--- src/rtl/pc_pkg.sv ---
// pc_pkg: opcodes, condition codes, flag positions and BTB counter constants
// shared by the fetch-PC prediction unit and its branch target buffer.
package pc_pkg;

    // Opcodes the unit cares about.
    localparam logic [3:0] OP_B   = 4'b1100;
    localparam logic [3:0] OP_BR  = 4'b1101;
    localparam logic [3:0] OP_HLT = 4'b1111;

    // Bit positions inside the {Z,V,N} flag vector.
    localparam int unsigned FLAG_Z = 2;
    localparam int unsigned FLAG_V = 1;
    localparam int unsigned FLAG_N = 0;

    // 2-bit saturating counter encodings.
    localparam logic [1:0] CTR_MIN   = 2'b00;
    localparam logic [1:0] CTR_RESET = 2'b01;
    localparam logic [1:0] CTR_ALLOC = 2'b10;
    localparam logic [1:0] CTR_MAX   = 2'b11;

    // Branch performance counters saturate here.
    localparam logic [15:0] CNT_MAX = 16'hFFFF;

    typedef enum logic [2:0] {
        CondNe     = 3'b000,
        CondEq     = 3'b001,
        CondGt     = 3'b010,
        CondLt     = 3'b011,
        CondGe     = 3'b100,
        CondLe     = 3'b101,
        CondOvf    = 3'b110,
        CondAlways = 3'b111
    } cond_t;

    // Evaluates condition code against the {Z,V,N} flags.
    function automatic logic cond_met(input cond_t cond, input logic [2:0] flags);
        logic z;
        logic v;
        logic n;
        logic met;
        z = flags[FLAG_Z];
        v = flags[FLAG_V];
        n = flags[FLAG_N];
        case (cond)
            CondNe:     met = ~z;
            CondEq:     met = z;
            CondGt:     met = ~z & ~n;
            CondLt:     met = n;
            CondGe:     met = z | (~z & ~n);
            CondLe:     met = z | n;
            CondOvf:    met = v;
            CondAlways: met = 1'b1;
            default:    met = 1'b0;
        endcase
        return met;
    endfunction

    // True for the opcodes resolved in EX as branches.
    function automatic logic is_branch_op(input logic [3:0] opcode);
        return (opcode == OP_B) || (opcode == OP_BR);
    endfunction

    // True for the halt opcode; decoded in IF before it reaches this unit.
    function automatic logic is_halt_op(input logic [3:0] opcode);
        return opcode == OP_HLT;
    endfunction

endpackage

--- src/rtl/pc_btb.sv ---
// pc_btb: direct-mapped branch target buffer with 2-bit saturating counters.
// One asynchronous read port for the fetch PC, one synchronous update port
// driven by branch resolution. Writes land at the clock edge with no bypass.
module pc_btb
    import pc_pkg::*;
#(
    parameter int unsigned ADDR_W    = 16,
    parameter int unsigned BTB_DEPTH = 8
) (
    input  logic              clk,
    input  logic              rst_n,
    // Fetch-side lookup
    input  logic [ADDR_W-1:0] i_rd_pc,
    output logic              o_rd_taken,
    output logic [ADDR_W-1:0] o_rd_target,
    // Resolution-side update
    input  logic              i_upd_en,
    input  logic              i_upd_taken,
    input  logic [ADDR_W-1:0] i_upd_pc,
    input  logic [ADDR_W-1:0] i_upd_target
);

    localparam int unsigned IDX_W = $clog2(BTB_DEPTH);
    localparam int unsigned TAG_W = ADDR_W - IDX_W - 1;

    logic              r_valid  [BTB_DEPTH];
    logic [TAG_W-1:0]  r_tag    [BTB_DEPTH];
    logic [ADDR_W-1:0] r_target [BTB_DEPTH];
    logic [1:0]        r_ctr    [BTB_DEPTH];

    logic [IDX_W-1:0]  w_rd_idx;
    logic [TAG_W-1:0]  w_rd_tag;
    logic              w_rd_hit;

    logic [IDX_W-1:0]  w_upd_idx;
    logic [TAG_W-1:0]  w_upd_tag;
    logic              w_upd_hit;
    logic [1:0]        w_ctr_cur;
    logic [1:0]        w_ctr_inc;
    logic [1:0]        w_ctr_dec;

    // Instructions are halfword aligned, so PC bit 0 never selects an entry.
    logic              w_unused_pc_lsb;
    assign w_unused_pc_lsb = i_rd_pc[0] ^ i_upd_pc[0];

    assign w_rd_idx  = i_rd_pc[IDX_W:1];
    assign w_rd_tag  = i_rd_pc[ADDR_W-1:IDX_W+1];
    assign w_rd_hit  = r_valid[w_rd_idx] && (r_tag[w_rd_idx] == w_rd_tag);

    assign o_rd_taken  = w_rd_hit & r_ctr[w_rd_idx][1];
    assign o_rd_target = o_rd_taken ? r_target[w_rd_idx] : '0;

    assign w_upd_idx = i_upd_pc[IDX_W:1];
    assign w_upd_tag = i_upd_pc[ADDR_W-1:IDX_W+1];
    assign w_upd_hit = r_valid[w_upd_idx] && (r_tag[w_upd_idx] == w_upd_tag);
    assign w_ctr_cur = r_ctr[w_upd_idx];

    // Saturating counter steps for the entry being updated.
    always_comb begin
        w_ctr_inc = (w_ctr_cur == CTR_MAX) ? CTR_MAX : w_ctr_cur + 2'd1;
        w_ctr_dec = (w_ctr_cur == CTR_MIN) ? CTR_MIN : w_ctr_cur - 2'd1;
    end

    // Entry storage: clear on reset, train or allocate on resolved branches.
    always_ff @(posedge clk or negedge rst_n) begin
        if (!rst_n) begin
            for (int unsigned i = 0; i < BTB_DEPTH; i++) begin
                r_valid[i]  <= 1'b0;
                r_tag[i]    <= '0;
                r_target[i] <= '0;
                r_ctr[i]    <= CTR_RESET;
            end
        end else if (i_upd_en) begin
            if (i_upd_taken) begin
                if (w_upd_hit) begin
                    r_target[w_upd_idx] <= i_upd_target;
                    r_ctr[w_upd_idx]    <= w_ctr_inc;
                end else begin
                    r_valid[w_upd_idx]  <= 1'b1;
                    r_tag[w_upd_idx]    <= w_upd_tag;
                    r_target[w_upd_idx] <= i_upd_target;
                    r_ctr[w_upd_idx]    <= CTR_ALLOC;
                end
            end else if (w_upd_hit) begin
                // Not-taken misses leave the table alone.
                r_ctr[w_upd_idx] <= w_ctr_dec;
            end
        end
    end

endmodule

--- src/rtl/pc_predict_unit.sv ---
// pc_predict_unit: registered fetch PC with BTB prediction, EX-stage
// misprediction recovery, stall/halt handling and branch statistics.
module pc_predict_unit
    import pc_pkg::*;
#(
    parameter int unsigned       ADDR_W    = 16,
    parameter int unsigned       IMM_W     = 9,
    parameter int unsigned       BTB_DEPTH = 8,
    parameter logic [ADDR_W-1:0] RESET_PC  = '0
) (
    input  logic              clk,
    input  logic              rst_n,
    // Fetch side
    input  logic              stall_if,
    input  logic              halt_if,
    output logic [ADDR_W-1:0] if_pc,
    output logic              if_pred_taken,
    output logic [ADDR_W-1:0] if_pred_target,
    // Execute side
    input  logic              ex_valid,
    input  logic [3:0]        ex_opcode,
    input  logic [2:0]        ex_cond,
    input  logic [2:0]        ex_flags,
    input  logic [ADDR_W-1:0] ex_pc,
    input  logic [IMM_W-1:0]  ex_imm,
    input  logic [ADDR_W-1:0] ex_reg,
    input  logic              ex_pred_taken,
    input  logic [ADDR_W-1:0] ex_pred_target,
    // Control and statistics
    output logic              flush,
    output logic              halted,
    output logic [15:0]       br_count,
    output logic [15:0]       mis_count
);

    localparam logic [ADDR_W-1:0] PC_STEP = ADDR_W'(2);

    logic [ADDR_W-1:0] r_pc;
    logic              r_halted;
    logic [15:0]       r_br_count;
    logic [15:0]       r_mis_count;

    logic              w_ex_br;
    logic              w_taken;
    logic [ADDR_W-1:0] w_imm_ext;
    logic [ADDR_W-1:0] w_b_target;
    logic [ADDR_W-1:0] w_target;
    logic [ADDR_W-1:0] w_seq_pc;
    logic [ADDR_W-1:0] w_redirect_pc;
    logic              w_flush;
    logic [ADDR_W-1:0] w_pc_next;
    logic              w_halted_next;
    logic              w_pred_taken;
    logic [ADDR_W-1:0] w_pred_target;

    pc_btb #(
        .ADDR_W    (ADDR_W),
        .BTB_DEPTH (BTB_DEPTH)
    ) u_btb (
        .clk          (clk),
        .rst_n        (rst_n),
        .i_rd_pc      (r_pc),
        .o_rd_taken   (w_pred_taken),
        .o_rd_target  (w_pred_target),
        .i_upd_en     (w_ex_br),
        .i_upd_taken  (w_taken),
        .i_upd_pc     (ex_pc),
        .i_upd_target (w_target)
    );

    // Branch resolution: direction, actual target and misprediction detect.
    always_comb begin
        w_ex_br       = ex_valid & is_branch_op(ex_opcode);
        w_taken       = cond_met(cond_t'(ex_cond), ex_flags);
        w_imm_ext     = {{(ADDR_W - IMM_W){ex_imm[IMM_W-1]}}, ex_imm};
        // Immediate counts instruction words; all sums wrap modulo 2^ADDR_W.
        w_b_target    = ex_pc + PC_STEP + (w_imm_ext << 1);
        w_target      = (ex_opcode == OP_BR) ? ex_reg : w_b_target;
        w_seq_pc      = ex_pc + PC_STEP;
        w_redirect_pc = w_taken ? w_target : w_seq_pc;
        w_flush       = w_ex_br &
                        ((w_taken != ex_pred_taken) |
                         (w_taken & (w_target != ex_pred_target)));
    end

    // Next-PC selection; flush outranks halt and stall.
    always_comb begin
        w_pc_next     = r_pc;
        w_halted_next = r_halted;
        if (w_flush) begin
            w_pc_next     = w_redirect_pc;
            w_halted_next = 1'b0;
        end else if (r_halted) begin
            w_pc_next = r_pc;
        end else if (halt_if && !stall_if) begin
            w_halted_next = 1'b1;
        end else if (stall_if) begin
            w_pc_next = r_pc;
        end else if (w_pred_taken) begin
            w_pc_next = w_pred_target;
        end else begin
            w_pc_next = r_pc + PC_STEP;
        end
    end

    // PC and halt flag registers.
    always_ff @(posedge clk or negedge rst_n) begin
        if (!rst_n) begin
            r_pc     <= RESET_PC;
            r_halted <= 1'b0;
        end else begin
            r_pc     <= w_pc_next;
            r_halted <= w_halted_next;
        end
    end

    // Saturating branch and misprediction counters.
    always_ff @(posedge clk or negedge rst_n) begin
        if (!rst_n) begin
            r_br_count  <= '0;
            r_mis_count <= '0;
        end else begin
            if (w_ex_br && (r_br_count != CNT_MAX)) begin
                r_br_count <= r_br_count + 16'd1;
            end
            if (w_flush && (r_mis_count != CNT_MAX)) begin
                r_mis_count <= r_mis_count + 16'd1;
            end
        end
    end

    assign if_pc          = r_pc;
    assign if_pred_taken  = w_pred_taken;
    assign if_pred_target = w_pred_target;
    assign flush          = w_flush;
    assign halted         = r_halted;
    assign br_count       = r_br_count;
    assign mis_count      = r_mis_count;

endmodule
--- config.mk ---
export PLATFORM = ihp-sg13g2
export DESIGN_NAME = pc_predict_unit
export DESIGN_NICKNAME = d
export VERILOG_FILES = /design/src/rtl/pc_pkg.sv /design/src/rtl/pc_btb.sv /design/src/rtl/pc_predict_unit.sv
export SDC_FILE = /design/constraint.sdc
export NUM_CORES = 1
export LEC_CHECK = 0
export BUFFER_PORTS_ARGS = -buffer_cell sg13g2_buf_2
export CAP_MARGIN = 20
export CORE_UTILIZATION = 56
export CTS_BUF_LIST = sg13g2_buf_8
export DETAILED_ROUTE_END_ITERATION = 10
export GPL_TIMING_DRIVEN = 0
export PLACE_DENSITY = 0.77
export SLEW_MARGIN = 20
export SYNTH_ARGS = -nofsm -noshare
export SYNTH_HDL_FRONTEND = slang
export SYNTH_SLANG_ARGS = --single-unit
--- constraint.sdc ---
create_clock -name clk -period 4.24 [get_ports clk]
set_input_delay 1.06 -clock clk [delete_from_list [all_inputs] [get_ports clk]]
set_output_delay 1.06 -clock clk [all_outputs]
set_load 0.01 [all_outputs]
### Word-level counts from Yosys, hierarchy flattened

Cells that the tools add are included.

| word-level totals | value |
|---|---|
| word-level logic and storage cells | 147 |
| register bits after elaboration | 297 |
| output and inout port bits | 67 |
| bits of input ports | 73 |

| operators by class | value |
|---|---|
| add/sub/neg operators | 7 |
| eq/ne operators | 19 |
| reductions and logical operators | 15 |
| multiplexer cells | 50 |
| magnitude comparators | 3 |
| bitwise operators | 17 |

Operator list:

| operator | number |
|---|---|
| 2-to-1 mux 16 bit | 14 |
| bitwise mux 128 bit | 1 |
| bitwise mux 96 bit | 1 |
| binary-select mux 12 bit (select 3 bit) | 2 |
| 2-to-1 mux 12 bit | 5 |
| binary-select mux 16 bit (select 3 bit) | 1 |
| demux 16 bit (select 3 bit) | 1 |
| demux 12 bit (select 3 bit) | 1 |
| adder 16 x 1 -> 16 bit, second input constant | 2 |
| adder 16 x 2 -> 16 bit, second input constant | 2 |
| bitwise mux 16 bit | 2 |
| != test 16 bit, second input constant | 2 |
| == test 12 bit | 2 |
| adder 16 bit | 1 |
| != test 16 bit | 1 |
| OR 8 bit | 2 |
| 2-to-1 mux 2 bit | 7 |
| binary-select mux 2 bit (select 3 bit) | 2 |
| == test 3 bit, second input constant | 4 |
| AND 8 bit | 1 |
| == test 4 bit, second input constant | 2 |
| >= comparator 4 bit, second input constant | 2 |
| 2-to-1 mux 1 bit | 8 |
| NOT 3 -> 4 bit | 2 |
| 25 further kinds | 43 |

### Logic depth before layout (Yosys ltp)

Gate-level depths: netlist of run 1.

| depth | value |
|---|---|
| depth in word-level cells | 13 |
| mapped depth | 22 |
| depth with buffers taken out | 12 |

### Hierarchy

A second synthesis of run 1 with hierarchy kept.

| second synthesis, totals | value |
|---|---|
| cells, all modules | 1,843 |
| area total of the unflattened synthesis | 34,624.5 µm² |

By module, submodules not included:

| module | area each (µm²) | seq. area each (µm²) | times used | cells each |
|---|---|---|---|---|
| pc_btb | 24,359.5 | 12,149.2 | 1 | 1,042 |
| pc_predict_unit | 10,265.0 | 2,400.5 | 1 | 801 |

### Worst setup path before layout of run 1

OpenSTA, ideal clock, no wires.

| path | value |
|---|---|
| kind | input to output |
| start | in ex_pc[2] |
| end | out flush |
| path buffers | 9 |
| data arrival time | 3.391 ns |
| setup slack | -0.211 ns |
| stages | 21 |
| required time | 3.180 ns |
| path through | buf_8 -> and2_1 -> buf_8 -> a221oi_1 -> buf_4 -> a221oi_1 -> buf_4 -> a221oi_1 -> buf_4 -> nand3_1 -> a221oi_1 -> nand2b_1 -> and4_1 -> buf_8 -> a21oi_2 -> or4_1 -> buf_4 -> o21ai_1 -> buf_8 -> buf_16 -> inv_1 |

| on the way | value |
|---|---|
| longest elaborated chain between the ends | 7 |

RTL lines:

| what | line | RTL |
|---|---|---|
| start, declared | pc_predict_unit.sv:24 | `input logic [ADDR_W-1:0] ex_pc,` |
| adder 16 x 2 -> 16 bit | pc_predict_unit.sv:77 | `w_b_target = ex_pc + PC_STEP + (w_imm_ext << 1);` |
| adder 16 bit | pc_predict_unit.sv:77 |  |
| 2-to-1 mux 16 bit | pc_predict_unit.sv:78 | `w_target = (ex_opcode == OP_BR) ? ex_reg : w_b_target;` |
| != test 16 bit | pc_predict_unit.sv:83 | `(w_taken & (w_target != ex_pred_target)));` |
| AND 1 bit | pc_predict_unit.sv:83 |  |
| OR 1 bit | pc_predict_unit.sv:82 | `((w_taken != ex_pred_taken) \|` |
| AND 1 bit | pc_predict_unit.sv:81 | `w_flush = w_ex_br &` |
| end, declared | pc_predict_unit.sv:30 | `output logic flush,` |

No other way between the ends.

### Worst setup path after layout of run 1

| path | value |
|---|---|
| start | in ex_pc[3] |
| end | out flush |

The elaborated chain is that of the path after synthesis.

==> impl_metrics.ini, run 1 <==
[place]
placed_cells = 2258
place_ws_ns = -2.00
portBuffers = 113
hpwl_mm = 71.8
placed_cell_area_mm2 = 0.0363
gp_congestion = 0.582

[timing]
rsz0062_at_grt = true
finalHoldViolCount = 0
max_slew_margin = 0.798
setup_viol = 1
post-route-period-util = 1.17
period_needed_ns = 4.96
worst_hold_slack_ns = 0.291
tightest_slew_ns = 0.505
clock_skew_ns = 0.0146
final.setup.tns_ns = -0.717
slew_violations = 0
fmax_ghz = 0.202
setup_slack_ns = -0.717
drv_fanout = 0

[global_routing]
grt_pass1_vias = 16900
antenna_found_initial = 0
grt_overflow = 0
grt_pass1_wl_mm = 133
grt_usage = 0.150
grt_max_degree = 9

[cts]
cts_tree = built
cts_max_path_buffers = 3
path_clk_slew_ns = 0.03
ctsHoldBuffers = 0
htreeDepth = 3
numCtsBuffers = 47
clock_sinks = 297
worstSkewPairLatency_ns = 0.29
clock-root-buffer = buf_8

[critical_path]
r2r-start = if_pc[1]
rr_endpoint = if_pc[14]
crit_required_ns = 3.18
crit_end = flush
start_kind = input port
path_max_fanout = 8
worstSetupPathType = input port to output port
cp.arrival_ns = 3.90
r2r_slack_ns = 1.23
worst_r2r_path_depth = 14
slowest_delay_ns = 0.22
slowest_stage = a221oi_1
cp_common_cell = buf_8
endpoint_kind = output port
startpoint = ex_pc[3]

[synth]
synthTopCellsByArea = dfrbpq_1 (43%), mux2_1 (13%), mux4_1 (7.4%)
ys.flop_type = dfrbpq_1
synth_top_area_frac = 0.430
netlist_instances = 1949
yosysTopAreaCell = dfrbpq_1
ys_warn_count = 1
syn-num-nets = 2022
postSynthAreaPerCell_um2 = 17.3
seq_area_frac_synth = 0.430
yosys.cell_types.count = 36
ys_ff_latch = 297
syn_area_mm2 = 0.0338

[floorplan]
placeableCoreArea_mm2 = 0.0593
start_util = 0.570
fp.dieW_um = 281
die_height_um = 281
die_area_mm2 = 0.0788
rows = 64
tap_cells = 0
io_pins = 140

[route]
dr.pass1.iters = 5
drt-initial-drc-count = 1769
wirelength_mm = 92.3
drt_drc_violations_left = 0
via_per_inst = 7.49
ant_nets = 0
num_vias = 17600
wl_per_cell_um = 39.2

[finish]
nNetsFinal = 2425
mostFrequentLayoutCell = buf_1
final_cell_mix = buf_1 (401), dfrbpq_1 (297), mux2_1 (234), o21ai_1 (201), nand2_1 (175)
diodes = 0
area_growth_pct = 13.6
post_route_cells_drive_above_1_share = 0.116
fin_cells = 2354
fin_area_mm2 = 0.0384

[outcome]
outcome = complete, but fails checks
violations = negative setup slack

[min_path]
min_path_type = flip-flop to flip-flop
whs_path_depth = 2

[pwr]
p_per_area_mw_per_mm2 = 218
max-vdd-ir-drop_mv = 8.41
total_leakage_power_nw = 1560

[flow_run]
cap_violations = 0
==> cell type report <==
cell class,count,area [µm²]
flip-flops and latches,297,14500
repair buffers,356,3270
inverters,53,303
clock inverters,2,18.1
fillers,2852,20900
plain buffers,246,2120
multi-input cells,1351,17000
clock buffers,49,1160
==> repair_timing <==
item / CTS / global route
gates resized for setup: 85 / 21
gates cloned: 0 / 0
setup buffers: 48 / 0
pin swaps: 33 / 2
endpoints found under the setup margin: 109 / 65
==> state kept, by name, summed over array words and instances (netlist names) <==
| signal | flops |
|---|---|
| br_count | 16 |
| halted | 1 |
| u_btb.r_valid | 8 |
| mis_count | 16 |
| u_btb.r_tag | 96 |
| if_pc | 16 |
| u_btb.r_target | 128 |
| u_btb.r_ctr | 16 |
==> stage by stage <==
step                total power [mW]   util
floorplan                       6.00      -
global placement                6.60  0.588
detailed placement              6.70  0.612
CTS                             8.27  0.646
global route                    8.57  0.647
finish                          8.37  0.647
==> critical path, delay by kind of cell <==
family,cells,cell delay (ns)
buf+inv,16,1.46
simple gates,4,0.50
xor+xnor,1,0.10
compound gates,5,0.77
==> power by group <==
| group | switching, mW | internal [mW] |
|---|---|---|
| logic | 1.06 | 1.19 |
| registers | 0.221 | 4.32 |
| clock network | 0.718 | 0.855 |
| total | 2.00 | 6.37 |
==> kinds of logic (layout without fill, tap and decap cells) <==
kind of cell / count (synthesis) / after routing / synth area share
and+or+nand+nor: 582 / 582 / 0.150
AOI/OAI and AO/OA: 385 / 385 / 0.113
muxes: 302 / 302 / 0.201
buffers and inverters: 301 / 706 / 0.0697
DFF: 297 / 297 / 0.430
xor gates and xnor gates: 82 / 82 / 0.0352
==> synth_stat cells (2+ instances only) <==
master / n
inv_1: 53
xor2_1: 17
nor4_1: 22
a21oi_1: 80
buf_2: 24
buf_1: 206
nor2b_1: 34
or4_1: 5
mux4_1: 66
xnor2_1: 65
a221oi_1: 30
or2_1: 12
buf_4: 10
a22oi_1: 54
and4_1: 14
a21o_1: 19
nand2_1: 175
o21ai_1: 201
nand4_1: 30
or3_1: 7
mux2_1: 236
nand3_1: 52
dfrbpq_1: 297
and3_1: 7
nand2b_1: 31
nor4_2: 2
and2_1: 49
nor3_1: 45
nor2_1: 93
buf_8: 7
==> how the worst min path moves through the flow <==
stage	endpoint	start
2_1_floorplan	u_btb.r_ctr[12]	u_btb.r_ctr[12]
3_3_place_gp	u_btb.r_ctr[12]	u_btb.r_ctr[12]
3_5_place_dp	u_btb.r_ctr[4]	u_btb.r_ctr[4]
4_1_cts	u_btb.r_ctr[4]	u_btb.r_ctr[4]
5_1_grt	u_btb.r_ctr[6]	u_btb.r_ctr[6]
6_report	u_btb.r_ctr[12]	u_btb.r_ctr[12]
==> layer usage <==
metal,track usage,up-vias,routed length (µm)
Metal3,0.242,1199,41400
Metal2,0.352,8381,41200
Metal1,-,7998,-
Metal4,0.0175,57,9230
Metal5,0,-,396
(Power assumes the default switching activity.)
==> run 2: changes to the inputs <==
Settings changed: PLACE_DENSITY 0.77 to 0.76, REMOVE_ABC_BUFFERS set to 1, SYNTH_HIERARCHICAL set to 1.
==> run 2 against run 1 <==
Synthesized area grew 2.4%. The flow still finishes with violations (negative setup slack). Wire length shrank 6.5%. Via count shrank 4.4%.
==> impl_metrics.ini, run 2 <==
[route]
drt-initial-drc-count = 1477
via_per_inst = 7.53
dr.pass1.iters = 5
num_vias = 16900
drt_drc_violations_left = 0
wirelength_mm = 86.2
wl_per_cell_um = 38.5
ant_nets = 0

[outcome]
violations = negative setup slack
outcome = complete, but fails checks

[critical_path]
cp.arrival_ns = 3.63
crit_end = flush
endpoint_kind = output port
path_max_fanout = 4
r2r_slack_ns = 0.96
cp_num_buf_inv = 10
worst_r2r_path_depth = 17
critical-path-top-delay-family = simple AND/OR/NAND/NOR gates
startpoint = ex_pc[2]
r2r-start = if_pc[1]
crit_required_ns = 3.18
rr_endpoint = if_pc[0]
start_kind = input port
slowest_stage = or4_1
worstSetupPathType = input port to output port
path_cells = buf_16 -> buf_16 -> buf_16 -> and3_2 -> buf_8 -> or4_1 -> o21ai_1 -> nand4_1 -> buf_1 -> or4_1 -> buf_1 -> a21o_1 -> and4_1 -> nor4_2 -> buf_2 -> mux2_1 -> a221oi_1 -> buf_4 -> inv_8 -> buf_8
cp.depth = 20
slowest_delay_ns = 0.27
cp_common_cell = buf_16

[min_path]
hp-start = mis_count[1]
min_path_type = flip-flop to flip-flop

[synth]
yosys-top-cells-count = mux2_1 (310), dfrbpq_1 (297), buf_1 (97)
ys.flop_type = dfrbpq_1
synth_top_area_frac = 0.420
postSynthAreaPerCell_um2 = 18.8
yosys.cell_types.count = 41
synth_simple_gate_area_share = 0.144
ys_ff_latch = 297
netlist_instances = 1843
yosysTopAreaCell = dfrbpq_1
synth_comb_area_leader = multiplexers
synth_xor_area_frac = 0.0411
yosysMostFrequentCell = mux2_1
muxShareOfSynthArea = 0.233
seq_area_frac_synth = 0.420
synth-compound-area-share = 0.0859
syn_area_mm2 = 0.0346
synthTopCellsByArea = dfrbpq_1 (42%), mux2_1 (16%), mux4_1 (7.0%)
ys_warn_count = 4

[floorplan]
placeableCoreArea_mm2 = 0.0610
io_pins = 140
tap_cells = 0
start_util = 0.568
die_height_um = 284
rows = 65
fp.dieW_um = 284
die_area_mm2 = 0.0805

[finish]
register_area_mm2 = 0.0145
area_growth_pct = 10.5
nFillCells = 2863
final_cell_mix = buf_1 (330), mux2_1 (310), dfrbpq_1 (297), buf_2 (171), nor2_1 (94)
diodes = 0
reg_top3 = u_btb/r_target: 128 flops, u_btb/r_tag: 96 flops
final_util = 0.627
largest_register_ffs = 128
nNetsFinal = 2309
multi_input_area_mm2 = 0.0176
regMostFlops = u_btb/r_target
fin_cells = 2239
post_route_cells_drive_above_1_share = 0.135
mostFrequentLayoutCell = buf_1

[global_routing]
grt_max_degree = 9
grt_pass1_wl_mm = 128
antenna_found_initial = 0
grt_overflow = 0
grt_usage = 0.137
grt_pass1_vias = 16500

[cts]
clock_sinks = 297
htreeDepth = 3
worstSkewPairLatency_ns = 0.29
numCtsBuffers = 47
path_clk_slew_ns = 0.03
clock-root-buffer = buf_8
cts_max_path_buffers = 3
cts_tree = built

[place]
hpwl_mm = 64.3
portBuffers = 139
place_ws_ns = -1.92
gp_congestion = 0.540
placed_cells = 2067

[timing]
post-route-period-util = 1.11
period_needed_ns = 4.69
rsz0062_at_grt = true
slew_violations = 0
setup_viol = 1
fmax_ghz = 0.213
setup_slack_ns = -0.451
clock_skew_ns = 0.00771
tightest_slew_ns = 0.524
max_slew_margin = 0.791
finalHoldViolCount = 0
drv_fanout = 0

[pwr]
max-vdd-ir-drop_mv = 3.66
total_leakage_power_nw = 1680
p_clk_frac = 0.197
p_int_mw = 6.23
finalPower_mw = 8.15
sequentialPowerShare = 0.545
p_per_area_mw_per_mm2 = 213
combPwrFrac = 0.258
p_sw_mw = 1.91
switching_share = 0.234

[flow_run]
cap_violations = 0
## run 2: cell count changes after synthesis, sizes merged, moves of 13 or more
cell	before	now
nand3b	1	14
mux2	236	310
nand2	176	96
o21ai	201	91
inv	53	85
nand4	30	17
a22oi	54	40
xor2	17	45
buf	248	179
a21o	19	33
## run 2: per-layer routing
layer / GRT usage / wire, µm
Metal3: 0.209 / 37300
Metal2: 0.336 / 41000
Metal5: 0.000342 / 277
Metal4: 0.0174 / 7700
## run 2: through the flow
stage / area (µm²) / TNS (ns) / hold slack [ns]
2_1_floorplan: 32500 / -17.30 / 0.273
3_3_place_gp: 33700 / -410.55 / 0.278
3_5_place_dp: 35600 / -70.11 / 0.287
4_1_cts: 38300 / -0.459 / 0.297
5_1_grt: 38200 / -0.894 / 0.302
6_report: 38200 / -0.451 / 0.294
## run 2: worst min path at each step
stage                            endpoint  slack, ns  depth (start not counted)
after floorplan           u_btb/r_ctr[13]       0.27                          2
final                        mis_count[1]       0.29                          1
after CTS                    mis_count[1]       0.30                          1
after global placement       mis_count[9]       0.28                          1
after detailed placement     mis_count[4]       0.29                          1
after global routing         br_count[11]       0.30                          1
## run 2: final cells by class
cell class / instances / area share
multi-input cells: 1282 / 0.459
flip-flops and latches: 297 / 0.380
repair buffers: 523 / 0.117
clock buffers: 50 / 0.0308
inverters: 85 / 0.0125
clock inverters: 2 / 0.000380
## run 2: logic make-up (layout without fill, tap and decap cells)
logic type / Yosys count / after routing
and+or+nand+nor: 527 / 527
AOI/OAI and AO/OA: 283 / 283
buffers and inverters: 264 / 660
DFF: 297 / 297
muxes: 374 / 374
xor gates and xnor gates: 98 / 98
## run 2: power groups by stage
stage	logic [mW]	clock network [mW]	registers, mW
4_1_cts	2.06	1.59	4.43
5_1_grt	2.21	1.69	4.46
3_3_place_gp	1.89	0	4.76
2_1_floorplan	1.36	0	4.59
3_5_place_dp	2.00	0	4.46
6_report	2.11	1.60	4.44
## run 2: timing repair
item,in CTS,in global routing
pin swaps,25,19
resized for setup,73,27
endpoints found under the setup margin,101,127
hold buffers,0,0
setup buffers,149,18
==> run 3: changes to the inputs <==
Settings changed: PLACE_DENSITY 0.76 to 0.77, SYNTH_HIERARCHICAL 1 to unset.
==> run 3 against run 2 <==
Largest cell class unchanged. Die area down 2.1%. Via count grew 3.1%. Critical path type unchanged. Maximum frequency shrank 2.1%. Hold slack worse by 0.0049 ns. Clock-buffer cell count stayed put. Power grew 1.8%. First-iteration DRC count rose by 5.2%. The flow still finishes with violations (negative setup slack).
==> impl_metrics.ini, run 3 (synthesis results as in run 1) <==
[timing]
rsz0062_at_grt = true
max_slew_margin = 0.799
clock_skew_ns = 0.0123
post-route-period-util = 1.13
period_needed_ns = 4.79
slew_violations = 0
drv_fanout = 0
tightest_slew_ns = 0.504
setup_slack_ns = -0.553
setup_viol = 5
fmax_ghz = 0.209
worst_hold_slack_ns = 0.289
finalHoldViolCount = 0

[finish]
area_growth_pct = 11.9
diodes = 0
largest_register_ffs = 128
final_cell_mix = buf_1 (331), dfrbpq_1 (295), mux2_1 (235), o21ai_1 (201), nand2_1 (173)
post_route_cells_drive_above_1_share = 0.126
mostFrequentLayoutCell = buf_1
nNetsFinal = 2356
regMostFlops = u_btb.r_target
reg_top3 = u_btb.r_target: 128 flops, u_btb.r_tag: 96 flops
fin_area_mm2 = 0.0378

[pwr]
total_leakage_power_nw = 1600
switching_share = 0.234
p_int_mw = 6.35
finalPower_mw = 8.30
combPwrFrac = 0.256
p_per_area_mw_per_mm2 = 219
p_sw_mw = 1.94
sequentialPowerShare = 0.549
p_clk_frac = 0.194
max-vdd-ir-drop_mv = 3.18

[floorplan]
fp.dieW_um = 281
placeableCoreArea_mm2 = 0.0593
io_pins = 140
die_height_um = 281
rows = 64
tap_cells = 0
start_util = 0.570
die_area_mm2 = 0.0788

[global_routing]
grt_pass1_vias = 16600
grt_overflow = 0
grt_pass1_wl_mm = 128
grt_max_degree = 9
antenna_found_initial = 0
grt_usage = 0.142

[cts]
cts_max_path_buffers = 3
clock-root-buffer = buf_8
path_clk_slew_ns = 0.03
worstSkewPairLatency_ns = 0.30
clock_sinks = 297
ctsHoldBuffers = 0
numCtsBuffers = 47
htreeDepth = 3
cts_tree = built

[route]
wirelength_mm = 86.9
dr.pass1.iters = 5
via_per_inst = 7.60
metal3WireLength_mm = 36.8
drt-initial-drc-count = 1554
wl_metal2_mm = 39.7
routed.top_layer = Metal5
ant_nets = 0
wl_metal4_mm = 10.2
drt_drc_violations_left = 0
wl_per_cell_um = 38.0
num_vias = 17400

[outcome]
outcome = complete, but fails checks
violations = negative setup slack

[critical_path]
slowest_stage = or4_1
endpoint_kind = output port
path_cells = buf_2 -> buf_1 -> buf_4 -> nand3_1 -> o21ai_1 -> nand4_1 -> nor4_2 -> a221oi_1 -> buf_2 -> buf_1 -> buf_1 -> mux2_1 -> nor4_2 -> buf_4 -> xor2_1 -> or4_1 -> o21ai_1 -> buf_2 -> inv_2 -> buf_8
crit_required_ns = 3.18
cp.arrival_ns = 3.73
slowest_delay_ns = 0.28
start_kind = input port
worstSetupPathType = input port to output port
path_max_fanout = 8

[place]
place_ws_ns = -2.21
hpwl_mm = 66.0
placed_cell_area_mm2 = 0.0350
portBuffers = 139
gp_congestion = 0.554

[flow_run]
cap_violations = 0

[min_path]
min_path_type = flip-flop to flip-flop
[run 3: cell types whose count changed in the layout (fill, tap and decap cells not counted), sizes merged, moves of 11 or more]
cell,previous run,this run
nand4,17,30
xnor2,53,65
nand2,96,176
xor2,45,17
o21ai,91,201
inv,87,55
a22oi,40,54
a21o,33,19
nor3,57,46
nand3b,14,1
mux2,310,236
[run 3: worst paths after layout]
| kind | cells past startpoint | to | slack (ns) | startpoint |
|---|---|---|---|---|
| min in group asynchronous | 3 | if_pc[7] | 1.36 | rst_n |
| setup / recovery | 20 | flush | -0.55 | ex_pc[6] |
| hold reg to reg | 2 | u_btb.r_ctr[4] | 0.29 | u_btb.r_ctr[4] |
| setup reg to reg | 19 | if_pc[14] | 1.23 | if_pc[1] |
| max in group asynchronous | 5 | u_btb.r_tag[87] | 2.25 | rst_n |
| hold / removal | 2 | u_btb.r_ctr[4] | 0.29 | u_btb.r_ctr[4] |
[run 3: power by group through the flow]
stage | Clock (mW) | Sequential, mW | Combinational (mW)
floorplan | 0 | 4.65 | 1.45
global placement | 0 | 4.80 | 2.01
detailed placement | 0 | 4.56 | 2.02
CTS | 1.59 | 4.55 | 2.06
global route | 1.69 | 4.58 | 2.24
finish | 1.61 | 4.56 | 2.13
[run 3: per-layer routing]
metal | global-route usage | vias up
Metal5 | 0 | -
Metal1 | - | 7866
Metal3 | 0.213 | 1240
Metal2 | 0.344 | 8251
Metal4 | 0.0254 | 27
[run 3: timing repair]
item | in CTS | in global routing
setup buffers | 111 | 32
pin swaps | 42 | 16
gates resized for setup | 113 | 25
endpoints found under the setup margin | 54 | 46
[run 3: critical path: cells and delay by family]
family          cells  cell delay [ns]
compound gates      3             0.38
xor+xnor            1             0.06
buf+inv            10             1.06
mux                 1             0.13
simple gates        5             1.02
[run 3: through the flow]
stage / std cells / utilization / TNS [ns]
2_1_floorplan: 1701 / - / -44.09
3_5_place_dp: 2119 / 0.590 / -64.95
6_report: 2286 / 0.638 / -2.02
4_1_cts: 2273 / 0.634 / -1.08
5_1_grt: 2286 / 0.638 / -2.85
3_3_place_gp: 1840 / 0.556 / -601.60
[run 3: final cells by class]
class                   count  area (µm²)
fillers                  2782       21500
multi-input cells        1351       17000
flip-flops and latches    297       14600
repair buffers            533        4770
clock buffers              50        1180
inverters                  53         290
clock inverters             2        14.5
